===== src/rtl/lq_agen_csel_q.sv =====
// lq_agen_csel_q: in-order resolve buffer for the low-order EA byte adder.
// Each access delivers two candidate sums (carry-in 0 / carry-in 1). The real
// carry into bit 7 arrives later, in order, and selects one of them. The
// oldest resolved entry is presented downstream under valid/ready.
//
// Ports:
//   clk, rst_b              core clock, async active-low reset
//   cand_val/_sum_0/_sum_1  candidate pair in; cand_rdy = space available
//   cin_val, cin            late carry for the oldest unresolved entry
//   flush                   drop every buffered entry (cin_err kept)
//   err_clr                 clear sticky cin_err
//   ea_val, ea, ea_rdy      resolved byte out (bit 0 = MSB)
//   cin_err                 sticky: a carry arrived with nothing to resolve
module lq_agen_csel_q #(
  parameter int DEPTH = 4,
  parameter int PTR_W = 2
) (
  input  logic       clk,
  input  logic       rst_b,
  input  logic       cand_val,
  input  logic [0:7] cand_sum_0,
  input  logic [0:7] cand_sum_1,
  output logic       cand_rdy,
  input  logic       cin_val,
  input  logic       cin,
  input  logic       flush,
  input  logic       err_clr,
  output logic       ea_val,
  output logic [0:7] ea,
  input  logic       ea_rdy,
  output logic       cin_err
);

  localparam logic [PTR_W:0] CNT_FULL = (PTR_W+1)'(DEPTH);

  logic [0:7]       sum_0 [DEPTH];
  logic [0:7]       sum_1 [DEPTH];
  logic [DEPTH-1:0] res, res_nxt;
  logic [DEPTH-1:0] sel, sel_nxt;
  logic [PTR_W-1:0] wr_ptr, res_ptr, rd_ptr;
  logic [PTR_W:0]   count, unres;

  logic push, pop, cin_take, cin_drop;

  // cand_rdy looks only at registered count: a same-cycle pop does not help.
  assign cand_rdy = (count != CNT_FULL);
  assign push     = cand_val & cand_rdy;

  // With nothing unresolved, a carry can still land on the entry being
  // written this cycle (res_ptr == wr_ptr in that case).
  assign cin_take = cin_val & ((unres != '0) | push);
  assign cin_drop = cin_val & ~cin_take;

  assign ea_val = (count != '0) & res[rd_ptr];
  assign ea     = ea_val ? (sel[rd_ptr] ? sum_1[rd_ptr] : sum_0[rd_ptr]) : 8'h00;
  assign pop    = ea_val & ea_rdy;

  // Per-entry flag update. Write clears res first so a same-cycle carry on
  // the same slot wins. Pop and resolve never target the same slot.
  always_comb begin
    res_nxt = res;
    sel_nxt = sel;
    if (push) res_nxt[wr_ptr] = 1'b0;
    if (cin_take) begin
      res_nxt[res_ptr] = 1'b1;
      sel_nxt[res_ptr] = cin;
    end
    if (pop)   res_nxt[rd_ptr] = 1'b0;
    if (flush) res_nxt = '0;
  end

  always_ff @(posedge clk or negedge rst_b) begin
    if (!rst_b) begin
      wr_ptr  <= '0;
      res_ptr <= '0;
      rd_ptr  <= '0;
      count   <= '0;
      unres   <= '0;
      res     <= '0;
      sel     <= '0;
    end else if (flush) begin
      wr_ptr  <= '0;
      res_ptr <= '0;
      rd_ptr  <= '0;
      count   <= '0;
      unres   <= '0;
      res     <= res_nxt;
      sel     <= sel_nxt;
    end else begin
      if (push)     wr_ptr  <= wr_ptr + PTR_W'(1);
      if (cin_take) res_ptr <= res_ptr + PTR_W'(1);
      if (pop)      rd_ptr  <= rd_ptr + PTR_W'(1);
      count <= count + (PTR_W+1)'(push) - (PTR_W+1)'(pop);
      unres <= unres + (PTR_W+1)'(push) - (PTR_W+1)'(cin_take);
      res   <= res_nxt;
      sel   <= sel_nxt;
    end
  end

  // Candidate payload needs no reset: it is only visible once res is set.
  always_ff @(posedge clk) begin
    if (push && !flush) begin
      sum_0[wr_ptr] <= cand_sum_0;
      sum_1[wr_ptr] <= cand_sum_1;
    end
  end

  // Sticky orphan-carry flag; a new orphan beats a same-cycle clear.
  always_ff @(posedge clk or negedge rst_b) begin
    if (!rst_b)        cin_err <= 1'b0;
    else if (cin_drop) cin_err <= 1'b1;
    else if (err_clr)  cin_err <= 1'b0;
  end

endmodule

===== config.mk =====
export PLATFORM = asap7
export DESIGN_NAME = lq_agen_csel_q
export DESIGN_NICKNAME = d
export VERILOG_FILES = /design/src/rtl/lq_agen_csel_q.sv
export SDC_FILE = /design/constraint.sdc
export NUM_CORES = 1
export LEC_CHECK = 0
export BUFFER_PORTS_ARGS = -buffer_cell BUFx2_ASAP7_75t_R
export CORE_MARGIN = 2
export CORE_UTILIZATION = 60
export CORNER = BC
export CTS_CLUSTER_SIZE = 28
export DETAILED_ROUTE_END_ITERATION = 10
export PLACE_DENSITY = 0.89
export REMOVE_ABC_BUFFERS = 1
export SLEW_MARGIN = 25
export SYNTH_ARGS = -nofsm -noshare
export SYNTH_HDL_FRONTEND = slang
export SYNTH_SLANG_ARGS = --single-unit

===== constraint.sdc =====
# times in ps, capacitances in fF
create_clock -name clk -period 320 [get_ports clk]
set_clock_uncertainty 10 [all_clocks]
set_input_delay 48 -clock clk [delete_from_list [all_inputs] [get_ports clk]]
set_output_delay 48 -clock clk [all_outputs]
set_load 10 [all_outputs]

==> Word level (Yosys, flattened, before mapping) <==
Memories as Yosys holds them, arrays and structs flattened.
Cells that the tools add are included.
{ "word_totals": {"register_bits": 21, "latch_bits": 0, "ram_bits": 64, "mem_bits_ro": 0, "input_bits": 24, "output_inout_bits": 11, "word_cells": 76, "mem_count": 2} }
{ "memory_table": {"columns": ["memory", "words", "width", "rd", "rd_ports_with_merged_regs", "write_ports", "line_no", "source"], "rows": [
  ["sum_0", 4, 8, 1, 0, 1, "36", "logic [0:7] sum_0 [DEPTH];"],
  ["sum_1", 4, 8, 1, 0, 1, "37", "logic [0:7] sum_1 [DEPTH];"]
]} }
{ "classes": {"n_addsub": 7, "multipliers": 0, "div_mod_pow": 0, "magnitude_cmp": 6, "n_eq_ne": 1, "n_shift": 0, "n_mux": 29, "bitwise": 12, "n_reduce_logical": 11} }
{ "ops": {"columns": ["operator", "n"], "rows": [
  ["$mux 4", 4],
  ["$mux 8", 2],
  ["$mux 2", 6],
  ["$lt 2x3->1 const B", 3],
  ["$mux 1", 9],
  ["$and 4x4->4", 2],
  ["$not 4->4", 2],
  ["$reduce_bool 2->1", 4],
  ["$add 2x1->2 const B", 3],
  ["$add 3x1->3", 2],
  ["$demux 1 s2", 3],
  ["$ge 2x1->1 const B", 3],
  ["$mux 3", 2],
  ["$reduce_bool 3->1", 2],
  ["$sub 3x1->3", 2],
  ["$and 1x1->1", 5],
  ["$bmux 1 s2", 2],
  ["$bwmux 4", 1],
  ["$logic_and 1x1->1", 4],
  ["$or 4x4->4", 1],
  ["$ne 3x3->1 const B", 1],
  ["$logic_not 1->1", 1],
  ["$not 1->1", 1],
  ["$or 1x1->1", 1]
]} }

==> Longest topological paths before layout <==
Gate-level depths: netlist of run 1.
{ "logic_depth": {"word_depth": 12, "mapped_depth": 10, "mapped_depth_nobuf": 9} }

==> Worst setup path before layout of run 1 <==
No wires, ideal clock.
{ "synth_path": {"path_type": "reg2reg", "from": "register rd_ptr[0]", "to": "register count[2]", "setup_ps": 14.6, "arrival_time_ps": 231.3, "t_required_ps": 295.4, "slack_ps": 64.0, "stages_incl_launch_ff": 11, "n_path_buf": 1, "synth_period_minus_slack_ps": 256.0, "cell_sequence": "DFFASRHQNx1 -> BUFx6f -> NAND2x1 -> OA211x2 -> OA21x2 -> XNOR2x2 -> OR2x2 -> FAx1 -> XNOR2x2 -> XNOR2x2 -> AND2x2"} }
{ "synth_between": {"elab_chain_cells": 6} }
{ "synth_lines": {"columns": ["item", "line_no", "source"], "rows": [
  ["start, declared", "40", "logic [PTR_W-1:0] wr_ptr, res_ptr, rd_ptr;"],
  ["start signal, assigned", "92", "if (pop) rd_ptr <= rd_ptr + PTR_W'(1);"],
  ["$bmux 1 s2", "54", "assign ea_val = (count != '0) & res[rd_ptr];"],
  ["$mux 1 (not written as such)", "54", null],
  ["$and 1x1->1", "54", null],
  ["$and 1x1->1", "56", "assign pop = ea_val & ea_rdy;"],
  ["$sub 3x1->3", "93", "count <= count + (PTR_W+1)'(push) - (PTR_W+1)'(pop);"],
  ["$mux 3", "81", "end else if (flush) begin"],
  ["end signal, assigned", "93", null],
  ["end, declared", "41", "logic [PTR_W:0] count, unres;"]
]} }
Every way passes these cells. The select of a mux whose other input is x is not followed.
A chain may end at the register's enable or synchronous reset.

==> Worst setup path in the final report of run 1 <==
{ "layout_path": {"from": "register rd_ptr[0]", "to": "output port ea[6] in the netlist's numbering"} }
{ "layout_between": {"elab_chain_cells": 4, "elab_cells_between_ends": 9, "cone_classes": "mux: 6; bitwise: 1; memory: 2"} }
{ "layout_lines": {"columns": ["item", "line_no", "source"], "rows": [
  ["$bmux 1 s2, on equally long branches", "55, 54", null],
  ["$mux 1, on equally long branches", "55, 54", null],
  ["$mux 8 or $and 1x1->1 (tied branches)", "55, 54", null],
  ["$mux 8 *", "55", "assign ea = ea_val ? (sel[rd_ptr] ? sum_1[rd_ptr] : sum_0[rd_ptr]) : 8'h00;"],
  ["end, declared", "29", "output logic [0:7] ea,"]
]} }
Every way passes the cells marked *; elsewhere a longest branch is shown, timed or not. The select of a mux whose other input is x is not followed.

==> flow_summary.json, run 1 <==
{
  "maxSlewHeadroom_pct": 56.7,
  "rr_endpoint": "count[2]$_DFF_PN0_",
  "async_flop_share_pct": 24.7,
  "cts_tree": "done",
  "fin_cells": 602,
  "htree_num_levels": 3,
  "ant_nets": 0,
  "whs_ps": 4.33,
  "die_width_um": 14.2,
  "path_cells": "BUFx6f -> BUFx3 -> NAND2x2 -> OA211x2 -> OR4x1 -> OA211x2 -> BUFx3",
  "cts.sinks": 85,
  "routed_via_density": 7.09,
  "slowest_stage": "DFFASRHQNx1",
  "synth_cell_types": 31,
  "final_common_cell": "NAND2x1",
  "ys.warnings.count": 1,
  "place_congestion": 0.563,
  "num_antenna_cells": 0,
  "initialDrtViolationCount": 158,
  "drc": 0,
  "crit_path_end": "ea[6]",
  "grt_max_degree": 44,
  "synth-seq-area-share_pct": 42.5,
  "boundaryPins": 35,
  "finalSetupViolations": 0,
  "cts_made_buffers": 9,
  "grtUsageTotal_pct": 7.19,
  "r2r_start": "rd_ptr[1]$_DFFE_PN0P_",
  "hpwl_um": 761,
  "core_area_um2": 101,
  "required_ps": 262,
  "routed_wl_um": 1190,
  "die_y_um": 14.2,
  "ir_worst_vdd_mv": 7.08,
  "synth_area_leaders": "DFFHQNx1, DFFASRHQNx1, NAND2x1",
  "initial_core_util_pct": 61.8,
  "layout-drive-gt1-share_pct": 38.8,
  "rows": 37,
  "drv_slew": 0,
  "postSynthCellCount": 471,
  "grt-ovfl-total": 0,
  "path_class": "reg2out",
  "start_kind": "flip-flop",
  "worstRegToRegCells": 9,
  "grt_pass1_wl_um": 1880,
  "path_clk_slew_ps": 30,
  "grt_pass1_vias": 3968,
  "vias": 4268,
  "ys_seq_elements": 85,
  "io_buffers": 34,
  "p_leak_nw": 42.0,
  "yosysTopAreaCellShare_pct": 29.8,
  "first_pass_iters": 4,
  "utilization_pct": 67.7,
  "synthesis.area_um2": 62.7,
  "mostFrequentLayoutCells": "NAND2x1, DFFHQNx1, INVx1, OA21x2, BUFx2",
  "cp_slowest_stage_delay_ps": 52,
  "dpl_cell_area_um2": 65.2,
  "dp_cells": 571,
  "timing.final.crit_share_pct": 97.1,
  "worst_pin_slew_ps": 138,
  "cts_buffer_depth": 2,
  "period_needed_ps": 311,
  "outcome": "completed",
  "p_per_area_nw_per_um2": 25400,
  "cap_violations": 0,
  "area_growth_pct": 9.56,
  "wire_per_inst_um": 1.98,
  "cp-startpoint": "rd_ptr[0]$_DFFE_PN0P_",
  "fin_nets": 549,
  "final_area_um2": 68.7,
  "p_total_w": 0.00174,
  "finalHoldViolations": 0,
  "ys.flop_type": "DFFHQNx1",
  "root_buffer": "BUFx2",
  "avgSynthCellArea_um2": 0.133,
  "synth_top_area_cell": "DFFHQNx1",
  "rsz0062_at_grt": "no",
  "fmax_mhz": 3220,
  "crit_arrival_ps": 253,
  "fp.dieArea_um2": 202,
  "end_kind": "output port",
  "clk_latency_ps": 47,
  "worstHoldPathType": "in2reg",
  "r2r_slack_ps": 38,
  "crit_fanout": 5
}
-- power by group --
| part | switching [W] | internal (W) |
|---|---|---|
| registers | 0.000130 | 0.000650 |
| logic | 0.000328 | 0.000416 |
| clock network | 0.000138 | 0.0000794 |
| total | 0.000595 | 0.00115 |
-- final cells by class --
class	instances	area, um^2
fill	492	32.7
multi-input combinational	307	30.9
sequential	85	26.6
timing repair buffer	51	4.59
tap	74	2.16
inverter	48	2.10
clock buffer	13	1.15
tie	21	0.919
clock inverter	3	0.219
-- sequential cells by signal, indices dropped and copies added, names as in the netlist --
name / cells
res_ptr: 2
sel: 4
cin_err: 1
count: 3
rd_ptr: 2
sum_0: 32
res: 4
unres: 3
wr_ptr: 2
sum_1: 32
-- per-layer routing --
metal | global-route usage, % | wire length, um
M2 | 15.8 | 422
M3 | 14.5 | 598
M4 | 2.18 | 133
M5 | 2.52 | 38
M6 | 0 | 0
M7 | 0 | 0
-- synth_stat cells (2+ instances only) --
cell,number
AND2x2,20
AND3x1,4
AND4x2,2
AO21x1,42
AO21x2,10
AOI211x1,2
AOI221x1,2
BUFx2,10
BUFx3,10
BUFx4f,2
BUFx6f,9
DFFASRHQNx1,21
DFFHQNx1,64
FAx1,2
INVx1,48
NAND2x1,67
NOR2x1,33
OA211x2,38
OA21x2,46
OAI21x1,4
OR2x2,4
OR3x1,5
OR4x1,9
OR4x2,2
XNOR2x2,9
-- how the worst min path moves through the flow --
stage	startpoint	endpoint	slack [ps]	depth (start not counted)
final	cand_sum_0[3]	sum_0[0][4]$_DFFE_PP_	4	2
after global routing	cand_sum_1[1]	sum_1[3][6]$_DFFE_PP_	0.05	2
after CTS	err_clr	cin_err$_DFFE_PN0P_	0.9	3
after detailed placement	sum_1[0][1]$_DFFE_PP_	sum_1[0][1]$_DFFE_PP_	34	2
after global placement	sum_1[0][1]$_DFFE_PP_	sum_1[0][1]$_DFFE_PP_	34	2
after floorplan	rst_b	cin_err$_DFFE_PN0P_	21	0
-- logic make-up after synthesis --
| family | count (synthesis) | synth area share, % |
|---|---|---|
| adder cells (fa/ha/maj) | 2 | 0.651 |
| other | 1 | 0.0698 |
| AO/OA/AOI/OAI | 145 | 24.2 |
| AND/OR/NAND/NOR | 148 | 21.3 |
| flip-flops | 85 | 42.5 |
| XOR/XNOR | 10 | 2.56 |
| buffers and inverters | 80 | 8.79 |
-- worst max-delay path: cells and delay by family (launching register included) --
| kind | cells | cell delay [ps] |
|---|---|---|
| simple gates | 2 | 32 |
| compound gates | 2 | 62 |
| buf+inv | 3 | 56 |
| flops | 1 | 52 |
-- through the flow --
| step | setup TNS, ps | setup WS [ps] |
|---|---|---|
| 3_5_place_dp | 0 | 41.3 |
| 3_3_place_gp | 0 | 43.8 |
| 5_1_grt | 0 | 1.19 |
| 2_1_floorplan | -924 | -102 |
| 6_report | 0 | 9.39 |
| 4_1_cts | 0 | 2.70 |
-- timing repair --
item	4_1_cts	5_1_grt
hold buffers	1	6
gates resized for setup	1	27
cloned	1	3
endpoints found under the hold margin	21	7
pin swaps	1	7
setup endpoints to repair	8	8
setup buffers	2	2
(Power assumes the default switching activity.)
==> run 2: changes to the inputs <==
--- a/config.mk
+++ b/config.mk
@@ -11,7 +11,7 @@
 export CORNER = BC
 export CTS_CLUSTER_SIZE = 28
 export DETAILED_ROUTE_END_ITERATION = 10
-export PLACE_DENSITY = 0.89
+export PLACE_DENSITY = 0.92
 export REMOVE_ABC_BUFFERS = 1
 export SLEW_MARGIN = 25
 export SYNTH_ARGS = -nofsm -noshare
==> flow_summary.json, run 2 (same netlist as run 1, synthesis figures left out) <==
{
  "outcome": "completed",
  "root_buffer": "BUFx2",
  "cts_tree": "done",
  "die_y_um": 14.2,
  "routed_via_density": 7.13,
  "rsz0062_at_grt": "no",
  "ant_nets": 0,
  "num_antenna_cells": 0,
  "p_leak_nw": 43.7,
  "top_regs": "sum_0 (32), sum_1 (32)",
  "htree_num_levels": 3,
  "initialDrtViolationCount": 177,
  "multi_input_area_um2": 30.8,
  "area_growth_pct": 12.4,
  "maxSlewHeadroom_pct": 58.8,
  "regArea_um2": 26.6,
  "rows": 37,
  "final_common_cell": "NAND2x1",
  "cp-startpoint": "rd_ptr[0]$_DFFE_PN0P_",
  "cts_buffer_depth": 2,
  "boundaryPins": 35,
  "io_buffers": 34,
  "p_per_area_nw_per_um2": 25900,
  "routed_wl_um": 1180,
  "fin_nets": 563,
  "drv_slew": 0,
  "initial_core_util_pct": 61.8,
  "required_ps": 262,
  "grt-ovfl-total": 0,
  "p_total_w": 0.00183,
  "end_kind": "output port",
  "fp.dieArea_um2": 202,
  "whs_ps": 5.08,
  "path_class": "reg2out",
  "n_fill_cell": 459,
  "drc": 0,
  "start_kind": "flip-flop",
  "vias": 4390,
  "first_pass_iters": 4,
  "grt_pass1_wl_um": 1830,
  "grtUsageTotal_pct": 6.95,
  "hpwl_um": 746,
  "worst_pin_slew_ps": 132,
  "ir_worst_vdd_mv": 8.28,
  "grt_max_degree": 33,
  "hold_start": "cand_sum_1[5]",
  "path_clk_slew_ps": 34,
  "wire_per_inst_um": 1.92,
  "worstHoldPathType": "in2reg",
  "fmax_mhz": 3180,
  "setup_tns_ps": 0,
  "place_congestion": 0.541,
  "mostFrequentLayoutCells": "NAND2x1, DFFHQNx1, BUFx2, INVx1, OA21x2",
  "timing.final.crit_share_pct": 98.4,
  "cts_made_buffers": 9,
  "crit_arrival_ps": 257,
  "clk_latency_ps": 50,
  "period_needed_ps": 315,
  "cap_violations": 0,
  "core_area_um2": 101,
  "finalSetupViolations": 0,
  "grt_pass1_vias": 3862,
  "die_width_um": 14.2,
  "finalHoldViolations": 0,
  "r2r_start": "rd_ptr[0]$_DFFE_PN0P_",
  "crit_fanout": 5,
  "cts.sinks": 85,
  "layout-drive-gt1-share_pct": 40.2
}
-- run 2: power by group --
part | switching [W] | internal (W) | leakage, nW | total, W
Sequential | 0.000129 | 0.000650 | 11.5 | 0.000780
Combinational | 0.000328 | 0.000421 | 30.4 | 0.000748
Clock | 0.000157 | 0.000140 | 1.72 | 0.000297
Total | 0.000614 | 0.00121 | 43.7 | 0.00183
-- run 2: worst paths after layout --
check / endpoint / slack [ps] / cells past startpoint
worst max-delay path: ea[4] / 5 / 6
worst min-delay path: sum_1[2][2]$_DFFE_PP_ / 5 / 2
max in group asynchronous: res[2]$_DFF_PN0_ / 265 / 3
worst min register to register: sum_1[3][3]$_DFFE_PP_ / 36 / 2
worst max register to register: count[2]$_DFF_PN0_ / 25 / 10
min in group asynchronous: unres[2]$_DFF_PN0_ / 14 / 3
-- run 2: layer usage --
metal | global-route usage, % | routed length, um
M6 | 0 | 0
M4 | 2.38 | 165
M5 | 2.11 | 35
M3 | 13.7 | 571
M2 | 15.7 | 409
M7 | 0 | 0
-- run 2: timing repair --
item / 4_1_cts / 5_1_grt
resized for setup: 4 / 27
setup buffers: 1 / 2
hold endpoints to repair: 24 / 47
setup endpoints to repair: 8 / 8
pin swaps: 1 / 4
hold buffers: 4 / 17
cloned: 3 / 2
-- run 2: final cells by class --
cell class	count	area share [%]
clock buffers	12	2.34
clock inverters	4	0.579
inverters	48	3.00
multi-input cells	307	43.7
flip-flops and latches	85	37.8
well taps	74	3.06
tie cells	21	1.30
repair buffers	65	8.24
-- run 2: per-stage QoR --
stage | setup WS [ps] | instance area (um^2) | utilization, % | std cells
2_1_floorplan | -102 | 60.1 | - | 459
3_3_place_gp | 40.9 | 65.2 | 64.3 | 571
3_5_place_dp | 37.6 | 65.2 | 64.3 | 571
4_1_cts | 0.280 | 68.1 | 67.1 | 595
5_1_grt | 0.670 | 70.5 | 69.5 | 616
6_report | 5.27 | 70.5 | 69.5 | 616
-- run 2: worst max-delay path: stages, from the launching register on --
cell and delay [ps]:
DFFASRHQNx1 64, BUFx10 26, NAND2x1 8, OA211x2 34, OR4x1 26, OA211x2 26, BUFx4f 19
